This design was run with a modified .lib file in place of the original IHP SG13G2 PDK's. Gate delays, capacitances and power were changed (see the excerpt below), so these are not the results of the original IHP SG13G2. The PDK's .lef, .gds and wire RC files are unchanged.

`src/rtl/int_ctrl.sv`:
```
// Interrupt request controller feeding CP0 HWInt[7:2]: latches, masks and prioritises
// six sources, presents one stable one-hot request and tracks the accepted one until EOI/eret.
module int_ctrl #(
    parameter int NSRC = 6
) (
    input  logic            clk,
    input  logic            reset,
    input  logic [NSRC-1:0] irq_src,
    input  logic            we,
    input  logic [1:0]      addr,
    input  logic [31:0]     wdata,
    output logic [31:0]     rdata,
    input  logic            int_taken,
    input  logic            eret_w,
    output logic [NSRC-1:0] hwint,
    output logic [2:0]      cur_id
);

    typedef enum logic [1:0] {
        ST_IDLE = 2'd0,
        ST_REQ  = 2'd1,
        ST_SVC  = 2'd2
    } state_t;

    function automatic logic [2:0] onehot_to_id(input logic [NSRC-1:0] oh);
        logic [2:0] id;
        id = 3'd7;
        for (int i = NSRC - 1; i >= 0; i--) begin
            if (oh[i]) id = 3'(i);
        end
        return id;
    endfunction

    state_t          state_q, state_d;
    logic [NSRC-1:0] mode_q, mode_d;
    logic [NSRC-1:0] mask_q, mask_d;
    logic [NSRC-1:0] epend_q, epend_d;
    logic [NSRC-1:0] src_q;
    logic [NSRC-1:0] inserv_q, inserv_d;
    logic [NSRC-1:0] hwint_q, hwint_d;
    logic [2:0]      cur_id_q, cur_id_d;
    logic            gap_q, gap_d;

    logic            wr_mode_s, wr_mask_s, wr_pend_s, wr_eoi_s, take_s;
    logic [NSRC-1:0] rise_s, clr_s, pending_s, eligible_s, winner_s;
    logic            unused_wdata_s;

    assign wr_mode_s      = we && (addr == 2'd0);
    assign wr_mask_s      = we && (addr == 2'd1);
    assign wr_pend_s      = we && (addr == 2'd2);
    assign wr_eoi_s       = we && (addr == 2'd3);
    assign take_s         = (state_q == ST_REQ) && int_taken;
    assign rise_s         = irq_src & ~src_q;
    assign pending_s      = (mode_q & epend_q) | (~mode_q & irq_src);
    assign eligible_s     = pending_s & mask_q;
    assign winner_s       = eligible_s & (~eligible_s + {{(NSRC-1){1'b0}}, 1'b1});
    assign unused_wdata_s = ^wdata[31:NSRC];

    // Register file updates and edge-latched pending; set beats clear, level bits never latch.
    always_comb begin
        mode_d = wr_mode_s ? wdata[NSRC-1:0] : mode_q;
        mask_d = wr_mask_s ? wdata[NSRC-1:0] : mask_q;
        clr_s  = (wr_pend_s ? wdata[NSRC-1:0] : {NSRC{1'b0}})
               | (take_s ? hwint_q : {NSRC{1'b0}});
        epend_d = mode_d & (rise_s | (epend_q & ~clr_s));
    end

    // Request/service FSM; gap_q keeps hwint low for one IDLE cycle after a service ends.
    always_comb begin
        state_d  = state_q;
        hwint_d  = hwint_q;
        inserv_d = inserv_q;
        gap_d    = 1'b0;
        case (state_q)
            ST_IDLE: begin
                hwint_d = {NSRC{1'b0}};
                if ((eligible_s != {NSRC{1'b0}}) && !gap_q) begin
                    hwint_d = winner_s;
                    state_d = ST_REQ;
                end else begin
                    state_d = ST_IDLE;
                end
            end
            ST_REQ: begin
                if (int_taken) begin
                    inserv_d = hwint_q;
                    hwint_d  = {NSRC{1'b0}};
                    state_d  = ST_SVC;
                end else if ((hwint_q & eligible_s) == {NSRC{1'b0}}) begin
                    hwint_d = {NSRC{1'b0}};
                    state_d = ST_IDLE;
                end else begin
                    state_d = ST_REQ;
                end
            end
            ST_SVC: begin
                hwint_d = {NSRC{1'b0}};
                if (wr_eoi_s || eret_w) begin
                    inserv_d = {NSRC{1'b0}};
                    gap_d    = 1'b1;
                    state_d  = ST_IDLE;
                end else begin
                    state_d = ST_SVC;
                end
            end
            default: begin
                hwint_d  = {NSRC{1'b0}};
                inserv_d = {NSRC{1'b0}};
                state_d  = ST_IDLE;
            end
        endcase
        cur_id_d = onehot_to_id(inserv_d);
    end

    // Bus read mux, combinational on addr.
    always_comb begin
        case (addr)
            2'd0:    rdata = {{(32-NSRC){1'b0}}, mode_q};
            2'd1:    rdata = {{(32-NSRC){1'b0}}, mask_q};
            2'd2:    rdata = {{(32-NSRC){1'b0}}, pending_s};
            2'd3:    rdata = {{(32-NSRC){1'b0}}, inserv_q};
            default: rdata = 32'd0;
        endcase
    end

    // State and register flops.
    always_ff @(posedge clk or negedge reset) begin
        if (!reset) begin
            state_q  <= ST_IDLE;
            mode_q   <= {NSRC{1'b0}};
            mask_q   <= {NSRC{1'b0}};
            epend_q  <= {NSRC{1'b0}};
            src_q    <= {NSRC{1'b0}};
            inserv_q <= {NSRC{1'b0}};
            hwint_q  <= {NSRC{1'b0}};
            cur_id_q <= 3'd7;
            gap_q    <= 1'b0;
        end else begin
            state_q  <= state_d;
            mode_q   <= mode_d;
            mask_q   <= mask_d;
            epend_q  <= epend_d;
            src_q    <= irq_src;
            inserv_q <= inserv_d;
            hwint_q  <= hwint_d;
            cur_id_q <= cur_id_d;
            gap_q    <= gap_d;
        end
    end

    assign hwint  = hwint_q;
    assign cur_id = cur_id_q;

endmodule

```
`config.mk`:
```
export PLATFORM = ihp-sg13g2
export DESIGN_NAME = int_ctrl
export DESIGN_NICKNAME = d
export VERILOG_FILES = /design/src/rtl/int_ctrl.sv
export SDC_FILE = /design/constraint.sdc
export NUM_CORES = 1
export LEC_CHECK = 0
export BUFFER_PORTS_ARGS = -buffer_cell sg13g2_buf_4
export CAP_MARGIN = 20
export CORE_MARGIN = 20
export CORE_UTILIZATION = 51
export DETAILED_ROUTE_END_ITERATION = 8
export GPL_TIMING_DRIVEN = 0
export HOLD_SLACK_MARGIN = 0.03
export LIB_FILES = /design/modified/sg13g2_stdcell_typ_1p20V_25C.lib
export PLACE_DENSITY = 0.82
export SETUP_SLACK_MARGIN = 0.3
export SYNTH_ARGS = -nofsm -noshare
export SYNTH_HDL_FRONTEND = slang
export SYNTH_SLANG_ARGS = --single-unit
```
`constraint.sdc`:
```
create_clock -name clk -period 1.6 [get_ports clk]
set_clock_uncertainty 0.1 [all_clocks]
set_input_delay 0.08 -clock clk [delete_from_list [all_inputs] [get_ports clk]]
set_output_delay 0.08 -clock clk [all_outputs]
set_load 0.05 [all_outputs]
```
`ihp-sg13g2_excerpts/config.mk`:
```
# Some lines of ihp-sg13g2/config.mk
# A value set with ?= is a default, which the design's own settings replace.
export DONT_USE_CELLS += \
sg13g2_lgcp_1 \
sg13g2_sighold \
sg13g2_slgcp_1 \
sg13g2_dfrbp_2
export MIN_ROUTING_LAYER    ?= Metal2
export MAX_ROUTING_LAYER    ?= Metal5
```
`ihp-sg13g2_excerpts/tech.lef`:
```
# Some lines of ihp-sg13g2/lef/sg13g2_tech.lef
LAYER Metal1
  TYPE ROUTING ;
  DIRECTION HORIZONTAL ;
  PITCH 0.42 ;
  WIDTH 0.16 ;
END Metal1
LAYER Metal2
  TYPE ROUTING ;
  DIRECTION VERTICAL ;
  PITCH 0.48 ;
  WIDTH 0.20 ;
END Metal2
LAYER Metal3
  TYPE ROUTING ;
  DIRECTION HORIZONTAL ;
  PITCH 0.42 ;
  WIDTH 0.20 ;
END Metal3
LAYER Metal4
  TYPE ROUTING ;
  DIRECTION VERTICAL ;
  PITCH 0.48 ;
  WIDTH 0.20 ;
END Metal4
LAYER Metal5
  TYPE ROUTING ;
  DIRECTION HORIZONTAL ;
  PITCH 0.42 ;
  WIDTH 0.20 ;
END Metal5
# Some lines of ihp-sg13g2/lef/sg13g2_stdcell.lef
SITE CoreSite
  CLASS CORE ;
  SIZE 0.48 BY 3.78 ;
END CoreSite
```
`ihp-sg13g2_excerpts/setRC.tcl`:
```
# Some lines of ihp-sg13g2/setRC.tcl
# kohm/um and pF/um, for estimates until the routed wires are extracted.
set_layer_rc -layer Metal2 -resistance 2.53519E-03 -capacitance 1.69121E-04
set_layer_rc -layer Metal3 -resistance 1.54329E-03 -capacitance 1.82832E-04
set_layer_rc -layer Metal4 -resistance 6.31424E-04 -capacitance 1.66454E-04
set_layer_rc -layer Metal5 -resistance 6.84051E-04 -capacitance 8.57431E-05
set_wire_rc -signal -resistance 2.07259E-03 -capacitance 1.73072E-04
set_wire_rc -clock -resistance 2.48603E-03 -capacitance 1.44812E-04
```
`ihp-sg13g2_excerpts/modified/cells.lib`:
```
/* modified .lib (not the original values) */
/* An excerpt, not the whole library; the values are the modified ones that the flow read. Cells:
   for some kinds of gate, the type with the most total area after synthesis. It also covers part of
   the worst setup path after layout. Delay tables are given for some arcs of that path, cut to the
   rows and columns near its slews and loads. Where several tables fit an arc's edges, the slowest
   sets its delay; tables that set no delay on this path are left out. Further tables are examples,
   with their first few index points only. Everything else is left out. */
/* /design/modified/sg13g2_stdcell_typ_1p20V_25C.lib (modified) */
library (sg13g2_stdcell_typ_1p20V_25C) {
  delay_model : table_lookup;
  capacitive_load_unit (1,pf);
  leakage_power_unit : "1pW";
  time_unit : "1ns";
  voltage_unit : "1V";
  input_threshold_pct_fall : 50;
  input_threshold_pct_rise : 50;
  nom_voltage : 1.2;
  output_threshold_pct_fall : 50;
  output_threshold_pct_rise : 50;
  slew_lower_threshold_pct_fall : 20;
  slew_lower_threshold_pct_rise : 20;
  slew_upper_threshold_pct_fall : 80;
  slew_upper_threshold_pct_rise : 80;
  power_lut_template (POWER_7x7ds1) {
    variable_1 : input_transition_time;
    variable_2 : total_output_net_capacitance;
  }
  lu_table_template (TIMING_DELAY_7x7ds1) {
    variable_1 : input_net_transition;
    variable_2 : total_output_net_capacitance;
  }
  power_lut_template (passive_POWER_7x1ds1) {
    variable_1 : input_transition_time;
  }
  cell (sg13g2_a221oi_1) {
    area : 14.5152;
    pin (Y) {
      direction : "output";
      function : "!((A1*A2)+(B1*B2)+C1)";
      timing () {
        related_pin : "B2";
        timing_sense : negative_unate;
        timing_type : combinational;
        when : "(A1 * !A2 * B1 * !C1)";
        cell_rise (TIMING_DELAY_7x7ds1) {
          index_1 ("0.0186, 0.0966");
          index_2 ("0.001, 0.0234");
          values ( \
            "0.138463, 0.395901", \
            "0.175784, 0.435491" \
          );
        }
      }
    }
    pin (A1) {
      direction : "input";
      capacitance : 0.00314454;
      rise_capacitance : 0.00311773;
      fall_capacitance : 0.00317136;
    }
    pin (A2) {
      direction : "input";
      capacitance : 0.00318262;
      rise_capacitance : 0.00323381;
      fall_capacitance : 0.00313144;
    }
    pin (B1) {
      direction : "input";
      capacitance : 0.0031;
      rise_capacitance : 0.00309118;
      fall_capacitance : 0.00310882;
    }
    pin (B2) {
      direction : "input";
      capacitance : 0.00320183;
      rise_capacitance : 0.00327036;
      fall_capacitance : 0.0031333;
    }
    pin (C1) {
      direction : "input";
      capacitance : 0.00302725;
      rise_capacitance : 0.00310937;
      fall_capacitance : 0.00294514;
    }
  }
  cell (sg13g2_a22oi_1) {
    area : 10.8486;
    cell_leakage_power : 106.926;
    pin (Y) {
      direction : "output";
      function : "!((A1*A2)+(B1*B2))";
    }
    pin (A1) {
      direction : "input";
      capacitance : 0.00328983;
      rise_capacitance : 0.0032654;
      fall_capacitance : 0.00331425;
    }
    pin (A2) {
      direction : "input";
      capacitance : 0.00328143;
      rise_capacitance : 0.00333588;
      fall_capacitance : 0.00322699;
    }
    pin (B1) {
      direction : "input";
      capacitance : 0.00322014;
      rise_capacitance : 0.00336555;
      fall_capacitance : 0.00307474;
    }
    pin (B2) {
      direction : "input";
      capacitance : 0.00319631;
      rise_capacitance : 0.00326352;
      fall_capacitance : 0.00312912;
    }
  }
  cell (sg13g2_and2_1) {
    area : 9.072;
    cell_leakage_power : 71.5572;
    pin (X) {
      direction : "output";
      function : "(A*B)";
    }
    pin (A) {
      direction : "input";
      capacitance : 0.0030765;
      rise_capacitance : 0.00307869;
      fall_capacitance : 0.0030743;
    }
    pin (B) {
      direction : "input";
      capacitance : 0.00306871;
      rise_capacitance : 0.00313329;
      fall_capacitance : 0.00300412;
    }
  }
  cell (sg13g2_and2_2) {
    area : 10.8864;
    pin (X) {
      direction : "output";
      function : "(A*B)";
      timing () {
        related_pin : "A";
        timing_sense : positive_unate;
        timing_type : combinational;
        cell_rise (TIMING_DELAY_7x7ds1) {
          index_1 ("0.0186, 0.0966");
          index_2 ("0.001, 0.0468");
          values ( \
            "0.0812599, 0.158308", \
            "0.117258, 0.195139" \
          );
        }
      }
    }
    pin (A) {
      direction : "input";
      capacitance : 0.00307175;
      rise_capacitance : 0.00307659;
      fall_capacitance : 0.0030669;
    }
    pin (B) {
      direction : "input";
      capacitance : 0.0030894;
      rise_capacitance : 0.00315981;
      fall_capacitance : 0.00301899;
    }
  }
  cell (sg13g2_buf_1) {
    area : 7.2576;
    cell_leakage_power : 63.9839;
    pin (X) {
      direction : "output";
      function : "A";
      timing () {
        related_pin : "A";
        timing_sense : positive_unate;
        timing_type : combinational;
        cell_rise (TIMING_DELAY_7x7ds1) {
          index_1 ("0.0186, 0.0966");
          index_2 ("0.001, 0.0234, 0.039");
          values ( \
            "0.0730603, 0.169513, 0.23357", \
            "0.121972, 0.219365, 0.283526" \
          );
        }
      }
      internal_power () {
        related_pin : "A";
        rise_power (POWER_7x7ds1) {
          index_1 ("0.0186, 0.0966");
          index_2 ("0.001, 0.0234");
          values ( \
            "0.0089145, 0.0095541", \
            "0.00849116, 0.00901541" \
          );
        }
      }
    }
    pin (A) {
      direction : "input";
      capacitance : 0.00242183;
      rise_capacitance : 0.00245322;
      fall_capacitance : 0.00239043;
    }
  }
  cell (sg13g2_dfrbpq_1) {
    area : 48.9888;
    cell_leakage_power : 183.786;
    pin (Q) {
      direction : "output";
      function : "IQ";
    }
    pin (CLK) {
      direction : "input";
      capacitance : 0.0034898;
      rise_capacitance : 0.00374138;
      fall_capacitance : 0.00319628;
      internal_power () {
        rise_power (passive_POWER_7x1ds1) {
          index_1 ("0.0186, 0.0966");
          values ( \
            "0.0163493, 0.0157775" \
          );
        }
      }
    }
    pin (D) {
      direction : "input";
      capacitance : 0.00178872;
      rise_capacitance : 0.00177601;
      fall_capacitance : 0.00180145;
    }
    pin (RESET_B) {
      direction : "input";
      capacitance : 0.00640919;
      rise_capacitance : 0.0064217;
      fall_capacitance : 0.00639876;
    }
    ff (IQ,IQN) {
      clear : "RESET_B'";
      clocked_on : "CLK";
      next_state : "D";
    }
  }
  cell (sg13g2_dfrbpq_2) {
    area : 50.8032;
    pin (Q) {
      direction : "output";
      function : "IQ";
      timing () {
        related_pin : "CLK";
        timing_sense : non_unate;
        timing_type : rising_edge;
        cell_rise (TIMING_DELAY_7x7ds1) {
          index_1 ("0.0186, 0.0966, 0.174");
          index_2 ("0.001, 0.0468, 0.078");
          values ( \
            "0.221072, 0.315803, 0.373301", \
            "0.270637, 0.365356, 0.422811", \
            "0.304544, 0.399242, 0.456642" \
          );
        }
      }
    }
    pin (CLK) {
      direction : "input";
      capacitance : 0.00350162;
      rise_capacitance : 0.00375363;
      fall_capacitance : 0.00320759;
    }
    pin (D) {
      direction : "input";
      capacitance : 0.00179333;
      rise_capacitance : 0.0017808;
      fall_capacitance : 0.00180588;
    }
    pin (RESET_B) {
      direction : "input";
      capacitance : 0.00646471;
      rise_capacitance : 0.00647776;
      fall_capacitance : 0.00645383;
    }
    ff (IQ,IQN) {
      clear : "RESET_B'";
      clocked_on : "CLK";
      next_state : "D";
    }
  }
  cell (sg13g2_inv_1) {
    area : 5.4432;
    cell_leakage_power : 41.5821;
    pin (Y) {
      direction : "output";
      function : "!(A)";
      timing () {
        related_pin : "A";
        timing_sense : negative_unate;
        timing_type : combinational;
        cell_rise (TIMING_DELAY_7x7ds1) {
          index_1 ("0.0186, 0.0966");
          index_2 ("0.001, 0.0234");
          values ( \
            "0.0201534, 0.083199", \
            "0.0390367, 0.124831" \
          );
        }
      }
    }
    pin (A) {
      direction : "input";
      capacitance : 0.0040431;
      rise_capacitance : 0.00411607;
      fall_capacitance : 0.00397015;
    }
  }
  cell (sg13g2_mux2_1) {
    area : 18.144;
    cell_leakage_power : 177.364;
    pin (X) {
      direction : "output";
      function : "(!S*A0)+(S*A1)";
      timing () {
        related_pin : "S";
        timing_sense : negative_unate;
        timing_type : combinational;
        when : "(A0 * !A1)";
        cell_fall (TIMING_DELAY_7x7ds1) {
          index_1 ("0.0186, 0.0966, 0.174");
          index_2 ("0.001, 0.0234, 0.039");
          values ( \
            "0.160784, 0.237433, 0.279341", \
            "0.199511, 0.276077, 0.318125", \
            "0.224189, 0.300617, 0.342839" \
          );
        }
      }
      internal_power () {
        related_pin : "S";
        rise_power (POWER_7x7ds1) {
          index_1 ("0.0186, 0.0966, 0.174");
          index_2 ("0.001, 0.0234");
          values ( \
            "0.0115275, 0.0120109", \
            "0.0114115, 0.0118703", \
            "0.0113719, 0.0117408" \
          );
        }
      }
    }
    pin (A0) {
      direction : "input";
      capacitance : 0.00294738;
      rise_capacitance : 0.00299239;
      fall_capacitance : 0.00290236;
    }
    pin (A1) {
      direction : "input";
      capacitance : 0.00305769;
      rise_capacitance : 0.00310251;
      fall_capacitance : 0.00301286;
    }
    pin (S) {
      direction : "input";
      capacitance : 0.00535333;
      rise_capacitance : 0.00540239;
      fall_capacitance : 0.00530427;
    }
  }
  cell (sg13g2_nand3_1) {
    area : 9.072;
    cell_leakage_power : 61.0294;
    pin (Y) {
      direction : "output";
      function : "!(A*B*C)";
      timing () {
        related_pin : "A";
        timing_sense : negative_unate;
        timing_type : combinational;
        cell_rise (TIMING_DELAY_7x7ds1) {
          index_1 ("0.0186, 0.0966");
          index_2 ("0.001, 0.0234");
          values ( \
            "0.0251062, 0.0875995", \
            "0.0483083, 0.129721" \
          );
        }
      }
    }
    pin (A) {
      direction : "input";
      capacitance : 0.00279338;
      rise_capacitance : 0.00282827;
      fall_capacitance : 0.00275849;
    }
    pin (B) {
      direction : "input";
      capacitance : 0.00291921;
      rise_capacitance : 0.00302146;
      fall_capacitance : 0.00281695;
    }
    pin (C) {
      direction : "input";
      capacitance : 0.00288979;
      rise_capacitance : 0.00300724;
      fall_capacitance : 0.00277235;
    }
  }
  cell (sg13g2_nor2b_1) {
    area : 9.072;
    cell_leakage_power : 45.5903;
    pin (Y) {
      direction : "output";
      function : "!(A+!B_N)";
      timing () {
        related_pin : "A";
        timing_sense : negative_unate;
        timing_type : combinational;
        cell_rise (TIMING_DELAY_7x7ds1) {
          index_1 ("0.0186, 0.0966, 0.174");
          index_2 ("0.001, 0.0234, 0.039");
          values ( \
            "0.0441525, 0.21011, 0.32282", \
            "0.0728176, 0.2542, 0.367054", \
            "0.0882704, 0.296003, 0.410636" \
          );
        }
      }
    }
    pin (A) {
      direction : "input";
      capacitance : 0.00306965;
      rise_capacitance : 0.00314725;
      fall_capacitance : 0.00299206;
    }
    pin (B_N) {
      direction : "input";
      capacitance : 0.00237923;
      rise_capacitance : 0.00241094;
      fall_capacitance : 0.00234753;
    }
  }
  cell (sg13g2_o21ai_1) {
    area : 9.072;
    cell_leakage_power : 69.652;
    pin (Y) {
      direction : "output";
      function : "!((A1+A2)*B1)";
      timing () {
        related_pin : "A1";
        timing_sense : negative_unate;
        timing_type : combinational;
        cell_fall (TIMING_DELAY_7x7ds1) {
          index_1 ("0.174, 0.3294");
          index_2 ("0.001, 0.0234");
          values ( \
            "0.124942, 0.286754", \
            "0.154943, 0.353823" \
          );
        }
      }
    }
    pin (A1) {
      direction : "input";
      capacitance : 0.00451788;
      rise_capacitance : 0.004642;
      fall_capacitance : 0.00439375;
    }
    pin (A2) {
      direction : "input";
      capacitance : 0.0044764;
      rise_capacitance : 0.0047269;
      fall_capacitance : 0.0042259;
    }
    pin (B1) {
      direction : "input";
      capacitance : 0.0043009;
      rise_capacitance : 0.00442149;
      fall_capacitance : 0.00418032;
    }
  }
  cell (sg13g2_or2_1) {
    area : 9.072;
    cell_leakage_power : 80.4265;
    pin (X) {
      direction : "output";
      function : "(A+B)";
      timing () {
        related_pin : "A";
        timing_sense : positive_unate;
        timing_type : combinational;
        cell_rise (TIMING_DELAY_7x7ds1) {
          index_1 ("0.0186, 0.0966");
          index_2 ("0.001, 0.0234, 0.039");
          values ( \
            "0.0484754, 0.105213, 0.142566", \
            "0.0804361, 0.137624, 0.175022" \
          );
        }
      }
    }
    pin (A) {
      direction : "input";
      capacitance : 0.00338219;
      rise_capacitance : 0.00336924;
      fall_capacitance : 0.00339512;
    }
    pin (B) {
      direction : "input";
      capacitance : 0.00314705;
      rise_capacitance : 0.00321808;
      fall_capacitance : 0.00307602;
    }
  }
  cell (sg13g2_tielo) {
    area : 7.2576;
    cell_leakage_power : 21.9822;
    pin (L_LO) {
      direction : "output";
      function : "0";
    }
  }
}
```
(results with the modified .lib)
# The excerpt's cells in the synthesized netlist

Instances and area:

| cell type                     | count | total area (µm²) |
|---|---|---|
| dfrbpq_1                      | 42    | 2057.5 |
| mux2_1                        | 15    | 272.2 |
| buf_1                         | 27    | 196.0 |
| a22oi_1                       | 14    | 151.9 |
| inv_1                         | 20    | 108.9 |
| nand3_1                       | 11    | 99.8 |
| nor2b_1                       | 10    | 90.7 |
| and2_1                        | 6     | 54.4 |
| o21ai_1                       | 6     | 54.4 |
| or2_1                         | 5     | 45.4 |
| a221oi_1                      | 2     | 29.0 |
| tielo                         | 1     | 7.3 |
| types not in the excerpt (16) | 59    | 800.2 |
| total                         | 218   | 3967.6 |

# Slew, load and delay along the final worst setup path

Loads are pin plus wire capacitance. Wire resistance can move a delay away from a plain table lookup.

Path kind: flip-flop to flip-flop
Launch clock arrival: 0.3628 ns

Arcs:

| cell type | pins     | edges        | wire delay to the input (ns) | input slew (ns) | load (pF) | arc delay (ns) |
|---|---|---|---|---|---|---|
| dfrbpq_2  | CLK to Q | rise to rise | 0.0000                       | 0.0726          | 0.0200    | 0.2946 |
| buf_1     | A to X   | rise to rise | 0.0003                       | 0.0699          | 0.0053    | 0.1238 |
| and2_2    | A to X   | rise to rise | 0.0000                       | 0.0478          | 0.0150    | 0.1183 |
| mux2_1    | S to X   | rise to fall | 0.0001                       | 0.0471          | 0.0040    | 0.1852 |
| a21o_1    | B1 to X  | fall to fall | 0.0000                       | 0.0438          | 0.0125    | 0.1725 |
| a221oi_1  | B2 to Y  | fall to rise | 0.0002                       | 0.0701          | 0.0097    | 0.2636 |
| o21ai_1   | A1 to Y  | rise to fall | 0.0002                       | 0.2374          | 0.0025    | 0.1494 |

Arrival time: 1.6709 ns
Data required time: 1.6971 ns
Setup slack: 0.0262 ns

(results with the modified .lib)
==> flow_metrics.py <==
metrics = {
    "clocking": {
        "cts_hold_buf": 14,
        "clk_root_buffer_cell": "buf_4",
        "clk_pin_slew_worst_paths_ns": 0.07,
        "tritoncts.num_buffers": 9,
        "htree_num_levels": 3,
        "clkLatencyLatePin_ns": 0.37,
        "cts_tree": "built",
        "cts_max_path_buffers": 2,
        "cts.sinks": 42,
    },
    "logic_synthesis": {
        "synth_area_per_cell_sq_um": 18.2,
        "synth.top_cells.by_area": "dfrbpq_1, mux2_1, mux4_1",
        "synth_top_area_share_pct": 51.9,
        "synthMuxAreaShare_pct": 12.6,
        "synth_seq_area_share_pct": 51.9,
        "synth_seq_cells": 42,
        "synth.yosys.warnings": 1,
        "yosys.area.top_type": "dfrbpq_1",
        "synth_comb_area_leader": "simple AND/OR/NAND/NOR gates",
        "complex_gate_fraction_of_the_synthesized_area_pct": 10.2,
        "syn_area_sq_um": 3970,
        "xor_xnor_share_of_the_synthesized_area_pct": 0,
        "synth_simple_gate_area_share_pct": 15.1,
        "synthesis.instances": 218,
        "synthDistinctLibCells": 28,
    },
    "placement": {
        "gp_congestion": 0.507,
        "pre_cts_slack_ns": -0.372,
        "place_hpwl_microns": 6390,
        "numPortBuffers": 31,
        "detailed_place.area_sq_um": 4720,
        "placed_cells_incl_taps": 285,
    },
    "worst_setup_path": {
        "slowest_stage_cell_crit_path": "dfrbpq_2",
        "critical_path_class": "reg -> reg",
        "worst-endpoint-arrival_ns": 1.67,
        "timing.critical_path.from_type": "register",
        "cp_cell_sequence": "buf_1 > and2_2 > mux2_1 > a21o_1 > a221oi_1 > o21ai_1",
        "end_kind": "register",
        "timing.critical_path.fanout_max": 4,
        "cp.required_ns": 1.70,
        "critical_path_s_largest_stage_delay_ns": 0.29,
    },
    "run": {
        "cap_violations": 0,
    },
    "worst_hold_path": {
        "hold_class": "in -> reg",
    },
    "finish": {
        "final_cell_count_no_fill": 342,
        "post_route_cells_drive_above_1_share_pct": 22.8,
        "final_area_sq_um": 5520,
        "synthToLayoutAreaGrowth_pct": 39.2,
        "sequential_cell_area_sq_um": 2080,
        "multi_input_area_sq_um": 1550,
        "antenna_cells_inserted": 0,
        "layout.filler_cells": 311,
        "nNetsFinal": 382,
    },
    "sta": {
        "worst_pin_slew_ns": 0.487,
        "final-hold-violation-count": 1,
        "relSlewSlack_pct": 80.6,
        "timing.final.max_slew_violations": 0,
        "pins_over_their_fanout_limit": 0,
        "fin_hold_ws_ns": -0.0205,
        "final.period_utilization_pct": 98.4,
        "grt_setup_unrepaired": "true",
        "final.min_clock_period_ns": 1.57,
        "setup_viol_count_final": 0,
        "maxClockFrequency_mhz": 635,
        "postLayoutSetupSlackWorst_ns": 0.0262,
    },
    "detailed_routing": {
        "wl_metal2_microns": 5090,
        "routed_wire_length_on_metal4_microns": 359,
        "detail_route.wl_per_cell_microns": 25.8,
        "drt_iter0_markers": 97,
        "viasPerCell": 5.38,
        "route.antenna.remaining_nets": 0,
        "finalWirelength_microns": 8820,
        "drt_pass1_iterations": 4,
        "drc": 0,
        "vias": 1841,
        "top_signal_layer_used": "Metal4",
        "routed-wl-metal3_microns": 3370,
    },
    "global_route": {
        "initial_antenna_violation_count": 0,
        "grt_pass1_wl_microns": 13400,
        "grtUsageTotal_pct": 7.68,
        "grt_pass1_vias": 1926,
        "grt_remaining_overflow": 0,
        "grt_start_max_net_pins": 9,
    },
    "floorplan": {
        "core_area_sq_um": 7300,
        "die_height_microns": 128,
        "die-width_microns": 128,
        "floorplan.die_area_sq_um": 16400,
        "start_util_pct": 54.3,
        "io-pin-count": 86,
        "fp-row-count": 22,
        "tap_cells": 0,
    },
    "pwr": {
        "power_switching_share_pct": 20.8,
        "power.clock.fraction_pct": 14.3,
        "comb_power_share_pct": 27.9,
        "power-per-cell-area_nw_per_um2": 796,
        "switching_power_uw": 914,
        "max-vdd-ir-drop_mv": 3.73,
        "total_leakage_power_uw": 0.0725,
        "pwr-share-seq_pct": 57.8,
        "cell_internal_pwr_uw": 3480,
    },
    "status": {
        "failed_checks": "hold timing",
        "outcome": "complete, but fails checks",
    },
}
[what timing repair did]
action	in CTS	in global routing
setup endpoints to repair	24	33
resized for setup	23	9
endpoints found under the hold margin	28	1
pin swaps	20	15
setup buffers	22	5
gates cloned	0	0
[Yosys cell counts]
master / number
or2_1: 5
buf_16: 1
nand3_1: 11
a22oi_1: 14
a21oi_1: 6
nand4_1: 1
a21o_1: 9
nand2_1: 7
and2_1: 6
buf_1: 27
inv_1: 20
mux2_1: 15
nor2b_1: 10
and4_1: 2
a221oi_1: 2
tielo: 1
dfrbpq_1: 42
nor3_1: 5
or2_2: 2
o21ai_1: 6
nor3_2: 2
mux4_1: 6
buf_2: 1
nand2b_1: 3
and3_2: 1
buf_8: 1
buf_4: 1
nor2_1: 11
[through the flow]
step / setup TNS [ns] / util [%] / hold WS [ns] / total power, uW
after CTS: 0 / 74.6 / -0.0471 / 4330
after global placement: 0 / 63.5 / 0.123 / 3460
after floorplan: 0 / - / 0.0225 / 3180
after global routing: -0.0167 / 75.6 / -0.0214 / 4520
final: 0 / 75.6 / -0.0205 / 4390
after detailed placement: -2.92 / 64.6 / 0.123 / 3490
[power by group through the flow]
stage	clock network [uW]	logic, uW	registers [uW]
final	629	1230	2540
after global routing	679	1290	2550
after CTS	638	1160	2540
after detailed placement	0	918	2570
after global placement	0	890	2570
after floorplan	0	609	2570
[area by class of cell]
cell class | count | area share (%)
flip-flops and latches | 42 | 37.7
clock inverters | 6 | 0.591
inverters | 20 | 1.97
clock buffers | 10 | 2.50
tie cells | 26 | 3.42
repair buffers | 83 | 19.8
plain buffers | 31 | 6.04
multi-input cells | 124 | 28.0
[layer usage]
layer   vias up  track usage [%]
Metal3       52             11.0
Metal5        -                0
Metal4        0            0.495
Metal1      989                -
Metal2      800             20.5
[worst paths after layout]
| kind | slack (ns) | from | endpoint | cells after the start |
|---|---|---|---|---|
| max reg2reg | 0.03 | state_q[0] | cur_id[0] | 6 |
| max in group asynchronous | 0.63 | reset | hwint[3] | 3 |
| max | 0.03 | state_q[0] | cur_id[0] | 6 |
| min reg2reg | 0.35 | epend_q[4] | epend_q[4] | 2 |
| min in group asynchronous | 0.13 | reset | mode_q[4] | 2 |
| min | -0.02 | we | gap_q | 4 |
[kinds of logic after synthesis]
family	count (synthesis)
buf+inv	51
other cells	1
mux	21
flops	42
compound gates	37
simple gates	66
[flip-flops by register name, summed over array words and instances (netlist names), 2 cells and up]
| register | cells |
|---|---|
| epend_q | 6 |
| hwint | 6 |
| inserv_q | 6 |
| mask_q | 6 |
| mode_q | 6 |
| src_q | 6 |
| cur_id | 3 |
| state_q | 2 |
[worst max-delay path, delay by kind of cell (launching register included)]
kind	cells	cell delay [ns]
DFF	1	0.29
muxes	1	0.19
AOI/OAI and AO/OA	3	0.58
and+or+nand+nor	1	0.12
buffers and inverters	1	0.12
[layout by cell type (no fill, tap or decap), types with 3 or more instances in the layout]
cell type	count
and2_1	5
nand2b_1	3
buf_2	3
dfrbpq_1	28
dfrbpq_2	14
buf_8	10
or2_1	5
a21o_1	9
inv_1	26
nor2_1	11
tielo	26
nor3_2	5
a22oi_1	14
a21oi_1	5
mux2_1	15
buf_1	59
nand3_1	11
mux4_1	6
nor2b_1	9
buf_4	35
buf_16	3
dlygate4sd3_1	14
nand2_1	5
o21ai_1	6
No activity file was read; power rests on OpenSTA's default activity.
